`src/rtl/imgproc_pkg.sv`:
```
`default_nettype none
// ============================================================================
// Module   : imgproc_pkg
// Purpose  : State encoding, pixel width and width helper for the frame sequencer.
// Revision : 1.0
// ============================================================================
package imgproc_pkg;

    localparam int PIX_W = 8;

    typedef enum logic [2:0] {
        S_IDLE   = 3'd0,
        S_ACTIVE = 3'd1,
        S_HBLANK = 3'd2,
        S_FLUSH  = 3'd3,
        S_DONE   = 3'd4
    } state_t;

    // Bits needed to hold values 0..value-1; never less than one bit.
    function automatic int clog2(input int value);
        int w;
        w = 1;
        while ((1 << w) < value) begin
            w = w + 1;
        end
        return w;
    endfunction

endpackage
`default_nettype wire

```
`src/rtl/imgproc_out_counter.sv`:
```
`default_nettype none
// ============================================================================
// Module   : imgproc_out_counter
// Purpose  : Saturating output-pixel counter with a sticky overrun flag.
// Revision : 1.0
// ============================================================================
module imgproc_out_counter
    import imgproc_pkg::*;
#(
    parameter int MAX_COUNT = 12,
    parameter int CNT_W     = clog2(MAX_COUNT + 1)
) (
    input  logic             clk,
    input  logic             rst_n,
    input  logic             clr_i,
    input  logic             inc_i,
    output logic [CNT_W-1:0] cnt_o,
    output logic [CNT_W-1:0] cnt_next_o,
    output logic             overrun_o
);

    localparam logic [CNT_W-1:0] C_MAX = CNT_W'(MAX_COUNT);

    logic [CNT_W-1:0] cnt_q;
    logic [CNT_W-1:0] cnt_d;
    logic             ovr_q;
    logic             ovr_d;

    always_comb begin
        cnt_d = cnt_q;
        ovr_d = ovr_q;
        if (clr_i) begin
            cnt_d = '0;
            ovr_d = 1'b0;
        end else if (inc_i) begin
            if (cnt_q == C_MAX) begin
                ovr_d = 1'b1;
            end else begin
                cnt_d = cnt_q + 1'b1;
            end
        end
    end

    always_ff @(posedge clk or negedge rst_n) begin
        if (!rst_n) begin
            cnt_q <= '0;
            ovr_q <= 1'b0;
        end else begin
            cnt_q <= cnt_d;
            ovr_q <= ovr_d;
        end
    end

    assign cnt_o      = cnt_q;
    assign cnt_next_o = cnt_d;
    assign overrun_o  = ovr_q;

endmodule
`default_nettype wire

```
`src/rtl/imgproc_frame_ctrl.sv`:
```
`default_nettype none
// ============================================================================
// Module   : imgproc_frame_ctrl
// Purpose  : Forwards one frame into the grey/Sobel pipeline with line blanking,
//            drains it with zero pixels and reports completion or timeout.
// Revision : 1.0
// ============================================================================
module imgproc_frame_ctrl
    import imgproc_pkg::*;
#(
    parameter int   IMG_WIDTH    = 640,
    parameter int   IMG_HEIGHT   = 480,
    parameter int   HBLANK       = 4,
    parameter int   OUT_PIXELS   = 307200,
    parameter int   FLUSH_PIXELS = 1282,
    localparam int  CNT_W        = clog2(OUT_PIXELS + 1)
) (
    input  logic             clk,
    input  logic             rst_n,
    input  logic             start_i,
    input  logic             abort_i,
    input  logic             s_valid_i,
    output logic             s_ready_o,
    input  logic [PIX_W-1:0] s_r_i,
    input  logic [PIX_W-1:0] s_g_i,
    input  logic [PIX_W-1:0] s_b_i,
    output logic             pipe_valid_o,
    output logic [PIX_W-1:0] pipe_r_o,
    output logic [PIX_W-1:0] pipe_g_o,
    output logic [PIX_W-1:0] pipe_b_o,
    input  logic             pipe_out_valid_i,
    output logic             busy_o,
    output logic             frame_done_o,
    output logic             err_timeout_o,
    output logic             err_overrun_o,
    output logic [CNT_W-1:0] out_cnt_o
);

    localparam int C_X_W  = clog2(IMG_WIDTH);
    localparam int C_Y_W  = clog2(IMG_HEIGHT);
    localparam int C_F_W  = clog2(FLUSH_PIXELS);
    localparam int C_HB_W = clog2(HBLANK + 1);

    localparam logic [C_X_W-1:0]  C_X_LAST  = C_X_W'(IMG_WIDTH - 1);
    localparam logic [C_Y_W-1:0]  C_Y_LAST  = C_Y_W'(IMG_HEIGHT - 1);
    localparam logic [C_F_W-1:0]  C_F_LAST  = C_F_W'(FLUSH_PIXELS - 1);
    localparam logic [C_HB_W-1:0] C_HB_LAST = C_HB_W'((HBLANK > 0) ? HBLANK - 1 : 0);
    localparam logic [CNT_W-1:0]  C_OUT_MAX = CNT_W'(OUT_PIXELS);

    state_t                 state_q, state_d;
    logic [C_X_W-1:0]       x_q, x_d;
    logic [C_Y_W-1:0]       y_q, y_d;
    logic [C_HB_W-1:0]      hb_q, hb_d;
    logic [C_F_W-1:0]       flush_q, flush_d;
    logic                   pv_q, pv_d;
    logic [3*PIX_W-1:0]     rgb_q, rgb_d;
    logic                   busy_q, busy_d;
    logic                   done_q, done_d;
    logic                   tout_q, tout_d;
    logic                   cnt_clr;
    logic                   cnt_inc;
    logic                   reached;
    logic                   limit;
    logic [CNT_W-1:0]       cnt_next;

    assign s_ready_o = (state_q == S_ACTIVE);
    assign cnt_inc   = pipe_out_valid_i && (state_q != S_IDLE);
    // An output arriving in the same cycle already counts toward completion.
    assign reached   = (cnt_next == C_OUT_MAX);
    assign limit     = (flush_q == C_F_LAST);

    imgproc_out_counter #(
        .MAX_COUNT (OUT_PIXELS),
        .CNT_W     (CNT_W)
    ) u_out_counter (
        .clk        (clk),
        .rst_n      (rst_n),
        .clr_i      (cnt_clr),
        .inc_i      (cnt_inc),
        .cnt_o      (out_cnt_o),
        .cnt_next_o (cnt_next),
        .overrun_o  (err_overrun_o)
    );

    always_comb begin
        state_d = state_q;
        x_d     = x_q;
        y_d     = y_q;
        hb_d    = hb_q;
        flush_d = flush_q;
        pv_d    = 1'b0;
        rgb_d   = rgb_q;
        tout_d  = tout_q;
        cnt_clr = 1'b0;

        case (state_q)
            S_IDLE: begin
                if (start_i && !abort_i) begin
                    x_d     = '0;
                    y_d     = '0;
                    hb_d    = '0;
                    flush_d = '0;
                    tout_d  = 1'b0;
                    cnt_clr = 1'b1;
                    state_d = S_ACTIVE;
                end
            end
            S_ACTIVE: begin
                if (s_valid_i) begin
                    pv_d  = 1'b1;
                    rgb_d = {s_r_i, s_g_i, s_b_i};
                    if (x_q == C_X_LAST) begin
                        x_d = '0;
                        if (y_q == C_Y_LAST) begin
                            flush_d = '0;
                            state_d = S_FLUSH;
                        end else begin
                            y_d = y_q + 1'b1;
                            if (HBLANK > 0) begin
                                hb_d    = '0;
                                state_d = S_HBLANK;
                            end
                        end
                    end else begin
                        x_d = x_q + 1'b1;
                    end
                end
            end
            S_HBLANK: begin
                if (hb_q == C_HB_LAST) begin
                    state_d = S_ACTIVE;
                end else begin
                    hb_d = hb_q + 1'b1;
                end
            end
            S_FLUSH: begin
                pv_d    = 1'b1;
                rgb_d   = '0;
                flush_d = flush_q + 1'b1;
                if (reached || limit) begin
                    state_d = S_DONE;
                    tout_d  = !reached;
                end
            end
            S_DONE: begin
                state_d = S_IDLE;
            end
            default: begin
                state_d = S_IDLE;
            end
        endcase

        // Abort wins over every transition but leaves flags and counts intact.
        if (abort_i) begin
            state_d = S_IDLE;
            pv_d    = 1'b0;
            rgb_d   = rgb_q;
            tout_d  = tout_q;
        end

        busy_d = (state_d != S_IDLE);
        done_d = (state_d == S_DONE);
    end

    always_ff @(posedge clk or negedge rst_n) begin
        if (!rst_n) begin
            state_q <= S_IDLE;
            x_q     <= '0;
            y_q     <= '0;
            hb_q    <= '0;
            flush_q <= '0;
            pv_q    <= 1'b0;
            rgb_q   <= '0;
            busy_q  <= 1'b0;
            done_q  <= 1'b0;
            tout_q  <= 1'b0;
        end else begin
            state_q <= state_d;
            x_q     <= x_d;
            y_q     <= y_d;
            hb_q    <= hb_d;
            flush_q <= flush_d;
            pv_q    <= pv_d;
            rgb_q   <= rgb_d;
            busy_q  <= busy_d;
            done_q  <= done_d;
            tout_q  <= tout_d;
        end
    end

    assign pipe_valid_o  = pv_q;
    assign pipe_r_o      = rgb_q[3*PIX_W-1:2*PIX_W];
    assign pipe_g_o      = rgb_q[2*PIX_W-1:PIX_W];
    assign pipe_b_o      = rgb_q[PIX_W-1:0];
    assign busy_o        = busy_q;
    assign frame_done_o  = done_q;
    assign err_timeout_o = tout_q;

endmodule
`default_nettype wire

```
`config.mk`:
```
export PLATFORM = ihp-sg13g2
export DESIGN_NAME = imgproc_frame_ctrl
export DESIGN_NICKNAME = d
export VERILOG_FILES = /design/src/rtl/imgproc_pkg.sv /design/src/rtl/imgproc_out_counter.sv /design/src/rtl/imgproc_frame_ctrl.sv
export SDC_FILE = /design/constraint.sdc
export NUM_CORES = 1
export LEC_CHECK = 0
export ABC_AREA = 1
export BUFFER_PORTS_ARGS = -buffer_cell sg13g2_buf_4
export CELL_PAD_IN_SITES_DETAIL_PLACEMENT = 1
export CELL_PAD_IN_SITES_GLOBAL_PLACEMENT = 1
export CORE_MARGIN = 25
export CORE_UTILIZATION = 40
export CTS_BUF_LIST = sg13g2_buf_8
export DETAILED_ROUTE_END_ITERATION = 12
export PLACE_DENSITY_LB_ADDON = 0.08
export SKIP_CTS_REPAIR_TIMING = 1
export SLEW_MARGIN = 0
export SYNTH_ARGS = -nofsm -noshare
export SYNTH_HDL_FRONTEND = slang
export SYNTH_HIERARCHICAL = 1
export SYNTH_SLANG_ARGS = --single-unit
export TNS_END_PERCENT = 5
```
`constraint.sdc`:
```
create_clock -name clk -period 2.4 [get_ports clk]
set_input_delay 0.24 -clock clk [delete_from_list [all_inputs] [get_ports clk]]
set_output_delay 0.24 -clock clk [all_outputs]
set_load 0.005 [all_outputs]
```
==> results of run 1 <==
-- cells by family (layout without fill, tap and decap cells) --
logic type	count (synthesis)	count (layout)
and+or+nand+nor	231	231
buffers and inverters	92	239
DFF	83	83
AOI/OAI and AO/OA	67	67
xor gates and xnor gates	3	3
-- cell usage in the layout, fill, tap and decap left out --
master	netlist	routed
inv_1	76	89
dfrbpq_1	83	82
buf_4	1	78
nor2_1	54	53
nand2_1	53	52
buf_1	10	50
nand3_1	45	45
o21ai_1	44	44
nor3_1	26	25
a21oi_1	19	17
buf_8	0	17
nor2b_1	10	8
nor2_2	6	7
nand2_2	6	7
nor4_1	7	7
nand4_1	7	7
nor3_2	5	6
nand3b_1	6	6
a22oi_1	4	4
nor2b_2	1	3
a21oi_2	0	2
inv_4	2	2
xnor2_1	2	2
nand2b_1	2	2
buf_2	2	2
inv_2	1	1
or2_1	1	1
xor2_1	1	1
dfrbpq_2	0	1
and2_1	1	1
nand2b_2	1	1
-- path summary, 6_finish.rpt --
check,end,slack (ps),depth (start not counted)
min in group asynchronous,rgb_q[22],230,1
worst max-delay path,busy_o,-20,22
worst max register to register,busy_o,-20,22
max in group asynchronous,x_q[9],1440,4
worst min register to register,hb_q[2],280,1
worst min-delay path,state_q[1],170,2
-- through the flow --
step / worst slack (ps) / total power, mW
2_1_floorplan: 45.6 / 2.30
3_3_place_gp: 30.8 / 2.56
3_5_place_dp: -77.3 / 2.57
4_1_cts: -120 / 3.49
5_1_grt: -236 / 3.60
6_report: -21.9 / 3.46
-- Yosys cell counts --
library cell  instances  area [um2]
a21oi_1              19         172
a22oi_1               4        43.4
and2_1                1        9.07
buf_1                10        72.6
buf_2                 2        18.1
buf_4                 1        14.5
dfrbpq_1             83        4070
inv_1                76         414
inv_2                 1        7.26
inv_4                 2        21.8
nand2_1              53         385
nand2_2               6        65.3
nand2b_1              2        18.1
nand2b_2              1        14.5
nand3_1              45         408
nand3b_1              6        76.2
nand4_1               7        76.2
nor2_1               54         392
nor2_2                6        65.3
nor2b_1              10        90.7
nor2b_2               1        12.7
nor3_1               26         236
nor3_2                5        81.6
nor4_1                7        76.2
o21ai_1              44         399
or2_1                 1        9.07
xnor2_1               2        29.0
xor2_1                1        14.5
-- critical path, stage by stage, from the launching register on --
cell and delay (ps):
dfrbpq_2 200, nor2_2 50, inv_2 40, nor2_2 50, nor2b_2 60, nand3_1 140
nor3_2 130, nand4_1 160, nor3_2 130, nand4_1 100, buf_2 120, nor3_2 150
nand3_1 170, nand2b_2 50, nor2b_2 110, nand2_2 50, nor3_2 100, nand4_1 170
buf_1 120, buf_1 70, a21oi_2 70, nor2_1 50, nand2_1 30
-- routing by layer --
layer / GRT usage [%] / wire (um)
Metal4: 0.0132 / 142
Metal5: 0 / 0
Metal2: 16.4 / 8810
Metal3: 10.2 / 6960
-- final cells by class --
class                           instances  area [um2]  share of cell area [%]
Sequential cell                        83        4070                    44.2
Multi-Input combinational cell        301        2710                    29.4
Timing Repair Buffer                  130        1510                    16.4
Inverter                               79         443                    4.81
Clock buffer                           17         401                    4.36
Clock inverter                         13        70.8                   0.769
-- sequential cells by signal, indices dropped and copies added, names as in the netlist --
register and flops:
busy_o 1, err_timeout_o 1, flush_q 11, frame_done_o 1
hb_q 3, pipe_valid_o 1, rgb_q 24, state_q 2
u_out_counter/cnt_o 19, u_out_counter/overrun_o 1, x_q 10, y_q 9
-- power breakdown --
group | switching (mW) | internal [mW]
Sequential | 0.0661 | 2.09
Clock | 0.378 | 0.532
Combinational | 0.180 | 0.214
==> results.json, run 1 <==
{
  "synth_compound_area_share_pct": 8.44,
  "outcome": "finished with violations",
  "synthesis.nets": 506,
  "finClkSkew_ps": 5.04,
  "ir_worst_vdd_mv": 7.76,
  "yosys_warnings": 4,
  "min_period_over_period_pct": 101,
  "drt-initial-drc-count": 152,
  "clkLatencyLatePin_ps": 230,
  "cp-end-kind": "register",
  "cp_data_required_time_ps": 2510,
  "ioPinCount": 79,
  "coreArea_um2": 17800,
  "fillers": 1220,
  "final_core_util_pct": 51.8,
  "tap_cells": 0,
  "hpwl_mm": 12.6,
  "r2r_start": "state_q[1]",
  "netlist_instances": 476,
  "dp.cells": 577,
  "drtPass1Iterations": 5,
  "grt.total_usage_pct": 6.48,
  "rsz0062_at_grt": "yes",
  "final_hold_viol_count": 0,
  "grt_pass1_wl_mm": 25.2,
  "layout-drive-gt1-share_pct": 20.4,
  "ys_ff_latch": 83,
  "synthMuxAreaShare_pct": 0,
  "fp-row-count": 35,
  "n_antenna_cell": 0,
  "start_util_pct": 41.0,
  "portBuffers": 78,
  "cap_violations": 0,
  "place.gp.congestion": 0.531,
  "cts_sinks": 83,
  "fin_tns_setup_ps": -30.4,
  "whs_ps": 166,
  "fmax_mhz": 413,
  "vias_per_cell": 5.70,
  "netlist_area_um2": 7290,
  "syn_to_final_growth_pct": 26.3,
  "detail-route-antenna-nets": 0,
  "yosys.area_share.xor_xnor_pct": 0.597,
  "leakage_nw": 530,
  "p_per_area_nw_per_um2": 376,
  "wire_per_inst_um": 25.5,
  "synth_comb_area_leader": "simple AND/OR/NAND/NOR gates",
  "chipHeight_um": 185,
  "cts-root-buf": "buf_8",
  "hp-start": "abort_i",
  "setup_ws_ps": -21.9,
  "routed_wl_mm": 15.9,
  "drv_fanout": 1,
  "nets": 642,
  "grt_pass1_vias": 3796,
  "cts_tree": "built",
  "synthSimpleGateAreaFrac_pct": 27.7,
  "dieWidth_um": 185,
  "worst_slew_pin_slew_ps": 520,
  "dr_total_vias": 3553,
  "critPathLaunch": "state_q[1]",
  "dpl_cell_area_um2": 8580,
  "drc": 0,
  "criticalPathCategory": "reg2reg",
  "path_clk_slew_ps": 30,
  "cts-htree-levels": 4,
  "hold_class": "in2reg",
  "ys_seq_area_share_pct": 55.8,
  "slew_viol_final": 0,
  "max_slew_margin_pct": 79.2,
  "syn_avg_cell_area_um2": 15.3,
  "grt_max_degree": 17,
  "cp_max_fo": 4,
  "setup_violations": 2,
  "grt_overflow_total": 0,
  "fin_cells": 623,
  "clockBufferDepth": 2,
  "die-area_um2": 34200,
  "fin_area_um2": 9200,
  "yosysUniqueCellTypes": 28,
  "numCtsBuffers": 17,
  "worstPathArrival_ps": 2530,
  "violations": "max-fanout violations, negative setup slack",
  "period_needed_ps": 2420,
  "start_kind": "register",
  "antenna_found_initial": 0
}
(Power assumes the default switching activity.)
==> run 2, diff against run 1 <==
--- a/config.mk
+++ b/config.mk
@@ -14,6 +14,7 @@
 export CTS_BUF_LIST = sg13g2_buf_8
 export DETAILED_ROUTE_END_ITERATION = 12
 export PLACE_DENSITY_LB_ADDON = 0.08
+export RECOVER_POWER = 50
 export SKIP_CTS_REPAIR_TIMING = 1
 export SLEW_MARGIN = 0
 export SYNTH_ARGS = -nofsm -noshare
==> results.json, run 2 (synthesis results as in run 1) <==
{
  "outcome": "finished with violations",
  "violations": "max-fanout violations, negative setup slack",
  "rsz0062_at_grt": "yes",
  "hp-start": "abort_i",
  "wire_per_inst_um": 25.8,
  "portBuffers": 78,
  "largest_reg_flops": 24,
  "clkLatencyLatePin_ps": 230,
  "grt_max_degree": 17,
  "setup_violations": 3,
  "path_delay_family": "simple AND/OR/NAND/NOR gates",
  "dpl_cell_area_um2": 8580,
  "r2r-end": "busy_o",
  "dp.cells": 577,
  "metal3_usage_pct": 10.2,
  "cts_sinks": 83,
  "ioPinCount": 79,
  "start_util_pct": 41.0,
  "clockBufferDepth": 2,
  "leakage_nw": 524,
  "layout_common_cells": "89 x inv_1, 82 x dfrbpq_1, 56 x buf_1",
  "setup_ws_ps": -41.7,
  "fmax_mhz": 410,
  "tap_cells": 0,
  "fp-row-count": 35,
  "antenna_found_initial": 0,
  "path_cells": "nor2_2 -> inv_2 -> nor2_2 -> nor2b_2 -> nand3_1 -> nor3_2 -> nand4_1 -> nor3_2 -> nand4_1 -> buf_2 -> nor3_2 -> nand3_1 -> nand2b_2 -> nor2b_2 -> nand2_2 -> nor3_2 -> nand4_1 -> buf_1 -> buf_1 -> a21oi_2 -> nor2_1 -> nand2_1",
  "path_clk_slew_ps": 30,
  "p_per_area_nw_per_um2": 373,
  "drc": 0,
  "max_slew_margin_pct": 78.5,
  "nets": 642,
  "use_metal2_pct": 16.4,
  "vias_per_cell": 5.74,
  "min_period_over_period_pct": 102,
  "fin_cells": 623,
  "syn_to_final_growth_pct": 25.7,
  "cts-root-buf": "buf_8",
  "cts-htree-levels": 4,
  "rr_worst_depth": 22,
  "detail-route-antenna-nets": 0,
  "grt_pass1_wl_mm": 25.2,
  "dieWidth_um": 185,
  "criticalPathCategory": "reg2reg",
  "grt.total_usage_pct": 6.48,
  "critPathBufInv": 4,
  "min_to": "state_q[1]",
  "slew_viol_final": 0,
  "final_common_cell": "inv_1",
  "final_hold_viol_count": 0,
  "rrSetupSlack_ps": -40,
  "fin_area_um2": 9160,
  "r2r_start": "state_q[1]",
  "cap_violations": 0,
  "start_kind": "register",
  "place.gp.congestion": 0.531,
  "cp_common_cell": "nor3_2",
  "hpwl_mm": 12.6,
  "ir_worst_vdd_mv": 6.83,
  "top_register": "rgb_q",
  "layout-drive-gt1-share_pct": 13.0,
  "worstPathArrival_ps": 2550,
  "grt_overflow_total": 0,
  "coreArea_um2": 17800,
  "cts_tree": "built",
  "drtPass1Iterations": 4,
  "cp_data_required_time_ps": 2510,
  "grt_use_metal4_pct": 0.0132,
  "drt-initial-drc-count": 170,
  "finClkSkew_ps": 5.13,
  "busiest_layer": "Metal2",
  "drv_fanout": 1,
  "max_stage_delay_ps": 200,
  "cp-end-kind": "register",
  "worst_slew_pin_slew_ps": 538,
  "dr_total_vias": 3573,
  "holdPathStages": 2,
  "numCtsBuffers": 17,
  "cp_max_fo": 4,
  "grt_pass1_vias": 3796,
  "period_needed_ps": 2440,
  "routed_wl_mm": 16.0,
  "n_antenna_cell": 0,
  "hold_class": "in2reg",
  "cp_slowest_cell": "dfrbpq_2",
  "chipHeight_um": 185,
  "die-area_um2": 34200
}
==> run 2: worst max path at each step <==
stage | startpoint | endpoint | cells after the start
2_1_floorplan | frame_done_o | busy_o | 20
3_3_place_gp | pipe_out_valid_i | busy_o | 19
3_5_place_dp | state_q[1] | busy_o | 21
4_1_cts | state_q[1] | busy_o | 21
5_1_grt | state_q[1] | err_timeout_o | 20
6_report | state_q[1] | busy_o | 22
==> run 2: layer usage <==
metal | part of all wire (%) | routed length, um
Metal4 | 0.90 | 144
Metal2 | 55 | 8880
Metal5 | 0.012 | 2
Metal3 | 44 | 7020
==> run 2: power breakdown <==
| part | internal, mW | switching (mW) | total [mW] |
|---|---|---|---|
| Sequential | 2.09 | 0.0564 | 2.14 |
| Combinational | 0.186 | 0.181 | 0.368 |
| Clock | 0.532 | 0.380 | 0.912 |
==> run 2: area by class of cell <==
cell class	instances	area (um2)
Fill cell	1225	8620
Multi-Input combinational cell	301	2710
Timing Repair Buffer	130	1480
Sequential cell	83	4070
Inverter	79	443
Clock buffer	17	401
Clock inverter	13	70.8
==> run 2: stage by stage <==
stage / util [%] / worst slack (ps) / power [mW] / TNS [ps] / hold slack, ps
2_1_floorplan: - / 45.6 / 2.30 / 0 / 257
3_3_place_gp: 48.2 / 30.8 / 2.56 / 0 / 272
3_5_place_dp: 48.2 / -77.3 / 2.57 / -182 / 279
4_1_cts: 50.9 / -120 / 3.49 / -331 / 166
5_1_grt: 51.5 / -236 / 3.56 / -898 / 154
6_report: 51.5 / -41.7 / 3.42 / -84.9 / 165
==> run 3, diff against run 2 <==
--- a/config.mk
+++ b/config.mk
@@ -15,6 +15,7 @@
 export DETAILED_ROUTE_END_ITERATION = 12
 export PLACE_DENSITY_LB_ADDON = 0.08
 export RECOVER_POWER = 50
+export SETUP_SLACK_MARGIN = 0.1
 export SKIP_CTS_REPAIR_TIMING = 1
 export SLEW_MARGIN = 0
 export SYNTH_ARGS = -nofsm -noshare
==> results.json, run 3 (synthesis results as in run 1) <==
{
  "portBuffers": 78,
  "layout_common_cells": "89 x inv_1, 81 x dfrbpq_1, 52 x nor2_1, 52 x nand2_1, 46 x buf_1",
  "final_hold_viol_count": 0,
  "cts_tree": "built",
  "cts_sinks": 83,
  "chipHeight_um": 185,
  "wire_per_inst_um": 26.2,
  "period_needed_ps": 2280,
  "start_util_pct": 41.0,
  "r2r_start": "state_q[1]",
  "worst_slew_pin_slew_ps": 288,
  "grt_pass1_vias": 3812,
  "cp-end-kind": "register",
  "cts-root-buf": "buf_8",
  "n_antenna_cell": 0,
  "cap_violations": 0,
  "vias_per_cell": 5.67,
  "grt_max_degree": 17,
  "multi_input_area_um2": 2710,
  "final_common_cell": "inv_1",
  "cts-htree-levels": 4,
  "wl_metal4_um": 68,
  "place.gp.congestion": 0.520,
  "routed_wl_mm": 16.1,
  "drv_fanout": 1,
  "wl_metal3_mm": 6.98,
  "nets": 632,
  "setup_violations": 0,
  "outcome": "finished with violations",
  "p_sw_uw": 624,
  "grt_pass1_wl_mm": 25.4,
  "path_clk_slew_ps": 30,
  "p_per_area_nw_per_um2": 377,
  "tap_cells": 0,
  "leakage_nw": 531,
  "cp_common_cell": "nor3_2",
  "top_register": "rgb_q",
  "p_int_mw": 2.81,
  "cp_slowest_cell": "dfrbpq_2",
  "clockBufferDepth": 2,
  "dieWidth_um": 185,
  "power.share.clock_pct": 26.8,
  "grt.total_usage_pct": 6.58,
  "detail-route-antenna-nets": 0,
  "finClkSkew_ps": 6.07,
  "slew_viol_final": 0,
  "criticalPathCategory": "reg2reg",
  "critPathBufInv": 2,
  "min_period_over_period_pct": 95.2,
  "start_kind": "register",
  "max_stage_delay_ps": 190,
  "seq_area_um2": 4070,
  "clkLatencyLatePin_ps": 230,
  "max_slew_margin_pct": 88.5,
  "worstPathArrival_ps": 2390,
  "pwr-share-comb_pct": 10.8,
  "antenna_found_initial": 0,
  "seqPwrFrac_pct": 62.4,
  "swShare_pct": 18.2,
  "numCtsBuffers": 17,
  "largest_reg_flops": 24,
  "fmax_mhz": 438,
  "fin_tns_setup_ps": 0,
  "layout-drive-gt1-share_pct": 14.0,
  "rr_worst_depth": 21,
  "rrSetupSlack_ps": 120,
  "fillers": 1224,
  "drc": 0,
  "die-area_um2": 34200,
  "final_core_util_pct": 51.2,
  "dr_total_vias": 3473,
  "holdPathStages": 2,
  "ir_worst_vdd_mv": 6.28,
  "r2r-end": "busy_o",
  "drt-metal2-wl_mm": 9.04,
  "drt-initial-drc-count": 154,
  "min_to": "state_q[1]",
  "fp-row-count": 35,
  "coreArea_um2": 17800,
  "hp-start": "abort_i",
  "path_cells": "nor2_2 -> inv_2 -> nor2_2 -> nor2b_2 -> nand3_1 -> nor3_2 -> nand4_1 -> nor3_2 -> nand4_1 -> buf_4 -> nor3_2 -> nand3_1 -> nand2b_2 -> nor2b_2 -> nand2_2 -> nor3_2 -> nand4_1 -> nand3_1 -> nand3b_1 -> nand2_1 -> nand2_1",
  "grt_overflow_total": 0,
  "path_delay_family": "simple AND/OR/NAND/NOR gates",
  "ioPinCount": 79,
  "violations": "max-fanout violations",
  "rsz0062_at_grt": "yes",
  "cp_data_required_time_ps": 2510,
  "syn_to_final_growth_pct": 24.8,
  "hpwl_mm": 12.9,
  "cp_max_fo": 5,
  "hold_class": "in2reg",
  "drtPass1Iterations": 4
}
## run 3: cell types whose count changed in the layout (fill, tap and decap cells not counted), sizes merged
cell	delta
buf	-6
dlygate4sd2	-4
## run 3: how the worst max path moves through the flow
stage                           startpoint  endpoint  slack, ps  cells past startpoint
after floorplan               frame_done_o    busy_o         70                     20
after global placement    pipe_out_valid_i    busy_o         70                     19
after detailed placement  pipe_out_valid_i    busy_o        -50                     19
after CTS                       state_q[1]    busy_o        -30                     21
after global routing            state_q[1]    busy_o       -110                     21
final                           state_q[1]    busy_o        120                     21
## run 3: power groups by stage
stage               Combinational [mW]  Clock (mW)  Sequential (mW)
floorplan                        0.148           0             2.15
global placement                 0.399           0             2.17
detailed placement               0.408           0             2.17
CTS                              0.409       0.942             2.15
global route                     0.423       0.997             2.16
finish                           0.370       0.919             2.14
## run 3: metrics by stage
stage                     hold WS (ps)  worst slack, ps  cells  power (mW)  cell area [um2]
after CTS                          162            -26.8    611        3.50             9100
after floorplan                    257             72.0    476        2.30             7300
after global routing               155             -106    613        3.58             9100
after global placement             272             69.9    581        2.57             8630
final                              164              116    613        3.43             9100
after detailed placement           280            -46.4    581        2.58             8630
## run 3: layout make-up
class,instances,area share (%)
Timing Repair Buffer,120,15.5
Inverter,79,4.87
Multi-Input combinational cell,301,29.7
Clock inverter,13,0.778
Sequential cell,83,44.7
Clock buffer,17,4.41
## run 3: worst register-to-register path: cells and delay by family (launching register included)
| kind | cells | stage delay, ps |
|---|---|---|
| buffers and inverters | 2 | 150 |
| AND/OR/NAND/NOR | 19 | 1810 |
| flip-flops | 1 | 190 |
## run 3: routing by layer
metal   GRT usage, %  share of wire (%)  vias up
Metal1             -                  -     1887
Metal2          16.7                 56     1571
Metal3          10.3                 43       15
Metal4        0.0528               0.42        0
Metal5             0                  0        -
